[config.mk]
export PLATFORM = ihp-sg13g2
export DESIGN_NAME = p_to_s
export DESIGN_NICKNAME = d
export VERILOG_FILES = /design/src/rtl/p_to_s.sv
export SDC_FILE = /design/constraint.sdc
export NUM_CORES = 1
export LEC_CHECK = 0
export BUFFER_PORTS_ARGS = -buffer_cell sg13g2_buf_2
export CORE_MARGIN = 17
export CORE_UTILIZATION = 49
export DETAILED_ROUTE_END_ITERATION = 16
export PLACE_DENSITY = 0.73
export SLEW_MARGIN = 40
export SYNTH_ARGS = -nofsm -noshare
export SYNTH_HDL_FRONTEND = slang
export SYNTH_SLANG_ARGS = --single-unit
[constraint.sdc]
create_clock -name clk -period 2.25 [get_ports clk]
set_input_delay 0.225 -clock clk [delete_from_list [all_inputs] [get_ports clk]]
set_output_delay 0.225 -clock clk [all_outputs]
set_load 0.05 [all_outputs]
[src/rtl/p_to_s.sv]
// Parallel-to-serial converter: DATA_W-bit words in on valid/ready, bits out LSB first
// with a last-bit marker. A one-word hold buffer lets consecutive words stream gap-free.
module p_to_s #(
    parameter int DATA_W = 6
) (
    input  logic              clk,
    input  logic              rst_n,
    input  logic              valid_a,
    input  logic [DATA_W-1:0] data_a,
    output logic              ready_a,
    output logic              valid_b,
    output logic              data_b,
    output logic              last_b,
    input  logic              ready_b
);

    localparam int CW = (DATA_W > 1) ? $clog2(DATA_W) : 1;
    localparam logic [CW-1:0] CNT_LAST = CW'(DATA_W - 1);

    typedef enum logic [1:0] {
        EMPTY = 2'd0,
        SHIFT = 2'd1,
        FULL  = 2'd2
    } state_t;

    state_t            state, state_nxt;
    logic [DATA_W-1:0] shifter, shifter_nxt;
    logic [DATA_W-1:0] hold, hold_nxt;
    logic [CW-1:0]     cnt, cnt_nxt;
    logic              accept, xfer, last_xfer;

    assign accept    = valid_a && ready_a;
    assign xfer      = valid_b && ready_b;
    assign last_xfer = xfer && (cnt == CNT_LAST);
    assign data_b    = shifter[0];

    always_comb begin
        state_nxt   = state;
        shifter_nxt = shifter;
        hold_nxt    = hold;
        cnt_nxt     = cnt;
        case (state)
            EMPTY: begin
                if (accept) begin
                    shifter_nxt = data_a;
                    cnt_nxt     = '0;
                    state_nxt   = SHIFT;
                end
            end
            SHIFT: begin
                if (last_xfer) begin
                    cnt_nxt = '0;
                    // A word accepted on the final bit goes straight into the shifter.
                    if (accept) begin
                        shifter_nxt = data_a;
                    end else begin
                        shifter_nxt = shifter >> 1;
                        state_nxt   = EMPTY;
                    end
                end else begin
                    if (xfer) begin
                        shifter_nxt = shifter >> 1;
                        cnt_nxt     = cnt + 1'b1;
                    end
                    if (accept) begin
                        hold_nxt  = data_a;
                        state_nxt = FULL;
                    end
                end
            end
            FULL: begin
                if (last_xfer) begin
                    shifter_nxt = hold;
                    cnt_nxt     = '0;
                    state_nxt   = SHIFT;
                end else if (xfer) begin
                    shifter_nxt = shifter >> 1;
                    cnt_nxt     = cnt + 1'b1;
                end
            end
            default: begin
                state_nxt = EMPTY;
            end
        endcase
    end

    always_ff @(posedge clk or negedge rst_n) begin
        if (!rst_n) begin
            state   <= EMPTY;
            shifter <= '0;
            hold    <= '0;
            cnt     <= '0;
            ready_a <= 1'b0;
            valid_b <= 1'b0;
            last_b  <= 1'b0;
        end else begin
            state   <= state_nxt;
            shifter <= shifter_nxt;
            hold    <= hold_nxt;
            cnt     <= cnt_nxt;
            ready_a <= (state_nxt != FULL);
            valid_b <= (state_nxt != EMPTY);
            last_b  <= (state_nxt != EMPTY) && (cnt_nxt == CNT_LAST);
        end
    end

endmodule

==> results of run 1 <==
[report_power, final]
group / switching (mW) / internal [mW]
Combinational: 0.204 / 0.140
Sequential: 0.0638 / 0.685
Clock: 0.0708 / 0.0441
[path summary, 6_finish.rpt]
kind,slack (ns),end,startpoint
hold reg to reg,0.33,hold[1]$_DFFE_PN0P_,hold[1]$_DFFE_PN0P_
hold / removal,0.23,hold[2]$_DFFE_PN0P_,data_a[2]
min in group asynchronous,0.24,hold[3]$_DFFE_PN0P_,rst_n
setup reg to reg,0.94,shifter[1]$_DFFE_PN0P_,state[1]$_DFF_PN0_
setup / recovery,0.94,shifter[1]$_DFFE_PN0P_,state[1]$_DFF_PN0_
max in group asynchronous,1.72,cnt[2]$_DFF_PN0_,rst_n
[worst reg2reg max path, stage delays in order, from the launching register on]
cell      delay, ns
dfrbpq_1       0.20
buf_1          0.15
buf_1          0.19
nand2b_1       0.18
nand2b_1       0.12
a21oi_1        0.20
nand2_1        0.10
nand4_1        0.06
[cells in the mapped netlist]
| cell | count |
|---|---|
| and4_1 | 1 |
| and2_1 | 2 |
| nor3_1 | 1 |
| nand3b_1 | 2 |
| nor2b_1 | 1 |
| a221oi_1 | 2 |
| and3_1 | 1 |
| nand4_1 | 6 |
| mux2_1 | 6 |
| nor2_1 | 5 |
| nand2_1 | 24 |
| a21oi_1 | 9 |
| buf_2 | 2 |
| or3_1 | 2 |
| nor4_1 | 1 |
| nand3_1 | 2 |
| o21ai_1 | 7 |
| inv_1 | 4 |
| nand2b_1 | 3 |
| a22oi_1 | 8 |
| dfrbpq_1 | 20 |
| nor2_2 | 3 |
| nand2b_2 | 1 |
| buf_8 | 1 |
| buf_4 | 1 |
[sequential cells by signal, indices dropped and copies added (netlist names)]
name,cells
ready_a,1
cnt,3
state,2
valid_b,1
shifter,6
hold,6
last_b,1
[metrics by stage]
step,utilization (%),hold slack (ns),setup slack [ns],std cells
5_1_grt,55.1,0.210,0.819,134
2_1_floorplan,-,0.295,1.15,115
4_1_cts,55.1,0.224,0.976,134
6_report,55.1,0.231,0.941,134
3_5_place_dp,53.9,0.313,0.990,129
3_3_place_gp,53.9,0.309,1.06,129
[logic make-up after synthesis]
kind of cell	synth area share [%]
flip-flops	51.0
buffers and inverters	4.06
AO/OA/AOI/OAI	13.6
AND/OR/NAND/NOR	25.7
multiplexers	5.67
[layout make-up]
class,instances,share of cell area (%)
flip-flops and latches,20,47.5
multi-input cells,87,41.8
repair buffers,18,7.47
clock buffers,5,2.20
inverters,4,1.05
[per-layer routing]
layer   GRT usage (%)  part of all wire [%]  vias up
Metal1              -                     -      467
Metal2           12.5                    50      406
Metal3           8.28                    47       15
Metal4          0.161                   2.3        0
Metal5              0                     0        -
==> results.yml, run 1 <==
power_and_ir_drop:
  ir_worst_vdd_v: 0.00417
  p_leak_nw: 113
  finalPower_mw: 1.21
  p_per_area_nw_per_um2: 585
cts:
  cts_resized: 0
  htree_levels: 2
  insertion_delay_ns: 0.20
  root_buffer: "buf_2"
  clock-sinks: 20
  postCtsHoldBufs: 0
  postCtsSetupBuffers: 0
  numCtsBuffers: 5
  clockBufferDepth: 2
  path_clk_slew_ns: 0.06
  cts_tree: "done"
worst_hold_path:
  hold_class: "in -> reg"
  whs_path_depth: 2
drt:
  ant_nets: 0
  remaining_drc_errors: 0
  wirelength_um: 3040
  wl_metal3_um: 1430
  detail_route.wl_per_cell_um: 22.7
  viasPerCell: 6.63
  drt-pass1-iter-count: 4
  drtIter0Drc: 61
  vias: 888
  metal4_length_um: 70
  wl_metal2_um: 1540
timing:
  fanout_violations: 0
  tns_ns: 0
  setup_viol: 0
  fin_crit_ns: 1.31
  slew_headroom_pct: 88.2
  worstMarginPinSlew_ns: 0.297
  hold_viol: 0
  grt_setup_unrepaired: "false"
  fmax_mhz: 764
  finClkSkew_ns: 0.00706
  final_max_slew_viol_count: 0
  finalCritPeriodShare_pct: 58.2
layout:
  finalInstanceArea_um2: 2060
  antenna_cells: 0
  final_common_cell: "nand2_1"
  drive_above_1_share_pct: 16.4
  area.sequential_um2: 980
  mostFrequentLayoutCells: "nand2_1, dfrbpq_1, buf_2"
  synthToLayoutAreaGrowth_pct: 7.46
  fin_nets: 146
  n_fill_cell: 220
  multiInputGateArea_um2: 864
synthesis:
  synth_top_area_cell: "dfrbpq_1"
  postSynthAreaPerCell_um2: 16.7
  yosysSeqAreaShare_pct: 51.0
  synth_cell_type_count: 25
  netlist_instances: 115
  synth_top_area_share_pct: 51.0
  yosys_warnings: 1
  synthesis.nets: 125
  ys_seq_elements: 20
  yosys-top-cells-area: "dfrbpq_1, nand2_1, mux2_1, a22oi_1, a21oi_1"
  synth_area_um2: 1920
die:
  die_y_um: 96.6
  die_area_um2: 9340
  row_count: 16
  initial_utilization_pct: 51.3
  coreArea_um2: 3740
  die_w_um: 96.6
  design.portCount: 14
  n_tap_cell: 0
global_routing:
  grt_pass1_vias: 916
  grt_pass1_wl_um: 5050
  gr-total-overflow: 0
  antenna_found_initial: 0
  grtUsageTotal_pct: 5.09
  grt_max_degree: 9
run_status:
  status: "finished, final reports clean"
critical_path:
  worstPathArrival_ns: 1.39
  crit_fanout: 8
  path_buf_inv: 2
  cp-start-kind: "flip-flop"
  slowest_delay_ns: 0.20
  crit_required_ns: 2.33
  crit_chain: "buf_1, buf_1, nand2b_1, nand2b_1, a21oi_1, nand2_1, nand4_1"
  path_class: "reg -> reg"
  cp_slowest_cell: "dfrbpq_1"
  rr_worst_depth: 7
  cp.depth: 7
  path_delay_family: "simple AND/OR/NAND/NOR gates"
  crit_path_end_kind: "flip-flop"
run:
  drv_cap: 0
placed_design:
  place.gp.congestion: 0.454
  place_area_um2: 2020
  port-buffer-count: 13
  dp_hpwl_um: 2340
(Power assumes the default switching activity.)
==> run 2: changes to the inputs <==
--- a/config.mk
+++ b/config.mk
@@ -9,7 +9,7 @@
 export CORE_MARGIN = 17
 export CORE_UTILIZATION = 49
 export DETAILED_ROUTE_END_ITERATION = 16
-export PLACE_DENSITY = 0.73
+export PLACE_DENSITY = 0.75
 export SLEW_MARGIN = 40
 export SYNTH_ARGS = -nofsm -noshare
 export SYNTH_HDL_FRONTEND = slang
==> constraint.sdc (replaced) <==
create_clock -name clk -period 1.15 [get_ports clk]
set_input_delay 0.115 -clock clk [delete_from_list [all_inputs] [get_ports clk]]
set_output_delay 0.115 -clock clk [all_outputs]
set_load 0.05 [all_outputs]
==> results.yml, run 2 (synthesis gave the netlist of run 1 again) <==
run:
  drv_cap: 0
die:
  die_area_um2: 9340
  coreArea_um2: 3740
  die_y_um: 96.6
  design.portCount: 14
  die_w_um: 96.6
  initial_utilization_pct: 51.3
  n_tap_cell: 0
  row_count: 16
layout:
  mostFrequentLayoutCells: "nand2_1, buf_2, dfrbpq_1"
  synthToLayoutAreaGrowth_pct: 10.2
  finalNonFillerCells: 140
  final_common_cell: "nand2_1"
  antenna_cells: 0
  fin_nets: 152
  drive_above_1_share_pct: 18.6
  utilization_pct: 56.5
  reg_top3: "hold (6), shifter (6), cnt (3)"
placed_design:
  dp_hpwl_um: 2660
  port-buffer-count: 13
  dp.cells: 134
  post-place-ws_ns: 0.0307
  place.gp.congestion: 0.439
timing:
  fmax_mhz: 883
  fanout_violations: 0
  worstMarginPinSlew_ns: 0.235
  final_max_slew_viol_count: 0
  finalCritPeriodShare_pct: 98.5
  setup_slack_ns: 0.0178
  fin_crit_ns: 1.13
  slew_headroom_pct: 90.6
  holdWs_ns: 0.128
  hold_viol: 0
  finClkSkew_ns: 0.00804
  tns_ns: 0
  setup_viol: 0
global_routing:
  grt_pass1_vias: 963
  antenna_found_initial: 0
  grt_pass1_wl_um: 5680
  grtUsageTotal_pct: 5.57
  gr-total-overflow: 0
  grt_max_degree: 9
drt:
  viasPerCell: 6.72
  ant_nets: 0
  vias: 941
  remaining_drc_errors: 0
  detail_route.wl_per_cell_um: 24.6
  drtIter0Drc: 93
  wirelength_um: 3440
  drt-pass1-iter-count: 5
power_and_ir_drop:
  ir_worst_vdd_v: 0.00724
  p_per_area_nw_per_um2: 1140
  p_leak_nw: 108
cts:
  htree_levels: 2
  insertion_delay_ns: 0.19
  root_buffer: "buf_2"
  numCtsBuffers: 5
  clock-sinks: 20
  path_clk_slew_ns: 0.06
  postCtsHoldBufs: 0
  cts_tree: "done"
  clockBufferDepth: 2
critical_path:
  cp_slowest_cell: "dfrbpq_1"
  slowest_delay_ns: 0.23
  path_delay_family: "simple AND/OR/NAND/NOR gates"
  cp-start-kind: "flip-flop"
  crit_required_ns: 1.22
  crit_path_end_kind: "flip-flop"
  crit_fanout: 5
  path_buf_inv: 1
  crit_chain: "nand3_1, buf_1, nor4_1, or3_1, and4_1"
  worstPathArrival_ns: 1.20
  path_class: "reg -> reg"
worst_hold_path:
  hold_class: "in -> reg"
run_status:
  status: "finished, final reports clean"
run 2: cell count changes in the layout (fill, tap and decap cells not counted):
cell and change:
nor2_1 -1, buf_1 +5, dfrbpq_1 -2, dfrbpq_2 +2, buf_2 +1, nor2_2 +1
run 2: path summary, 6_finish.rpt:
kind / to / slack [ns] / from / depth (start not counted)
setup / recovery: last_b$_DFF_PN0_ / 0.02 / cnt[0]$_DFF_PN0_ / 5
hold / removal: hold[4]$_DFFE_PN0P_ / 0.13 / data_a[4] / 2
setup reg to reg: last_b$_DFF_PN0_ / 0.02 / cnt[0]$_DFF_PN0_ / 5
hold reg to reg: hold[1]$_DFFE_PN0P_ / 0.33 / hold[1]$_DFFE_PN0P_ / 1
max in group asynchronous: cnt[2]$_DFF_PN0_ / 0.70 / rst_n / 2
min in group asynchronous: hold[3]$_DFFE_PN0P_ / 0.14 / rst_n / 1
run 2: cell type report:
| cell class | count | area, um2 |
|---|---|---|
| Multi-Input combinational cell | 87 | 867 |
| Fill cell | 220 | 1630 |
| Inverter | 4 | 21.8 |
| Timing Repair Buffer | 24 | 200 |
| Clock buffer | 5 | 45.4 |
| Sequential cell | 20 | 983 |
run 2: worst reg2reg max path: cells and delay by family (launching register included):
| family | cells | stage delay [ns] |
|---|---|---|
| simple gates | 4 | 0.66 |
| flops | 1 | 0.23 |
| buf+inv | 1 | 0.12 |
run 2: repair_timing:
| action | in CTS | in global routing |
|---|---|---|
| setup buffers | 0 | 1 |
| setup endpoints to repair | 0 | 14 |
| gates resized for setup | 0 | 3 |
run 2: metrics by stage:
| stage | power, mW | instance area (um2) |
|---|---|---|
| final | 2.41 | 2120 |
| after global routing | 2.55 | 2120 |
| after CTS | 2.40 | 2100 |
| after detailed placement | 2.19 | 2060 |
| after global placement | 2.16 | 2060 |
| after floorplan | 2.00 | 1920 |
run 2: layer usage:
layer	GRT usage, %	up-vias	wire length (um)	part of all wire (%)
Metal5	0	-	6	0.17
Metal4	0	2	152	4.4
Metal1	-	478	-	-
Metal3	8.32	32	1450	42
Metal2	14.8	429	1840	53
run 2: where the power goes:
| part | switching [mW] | internal, mW |
|---|---|---|
| combinational | 0.415 | 0.294 |
| clock | 0.137 | 0.0865 |
| sequential | 0.137 | 1.34 |
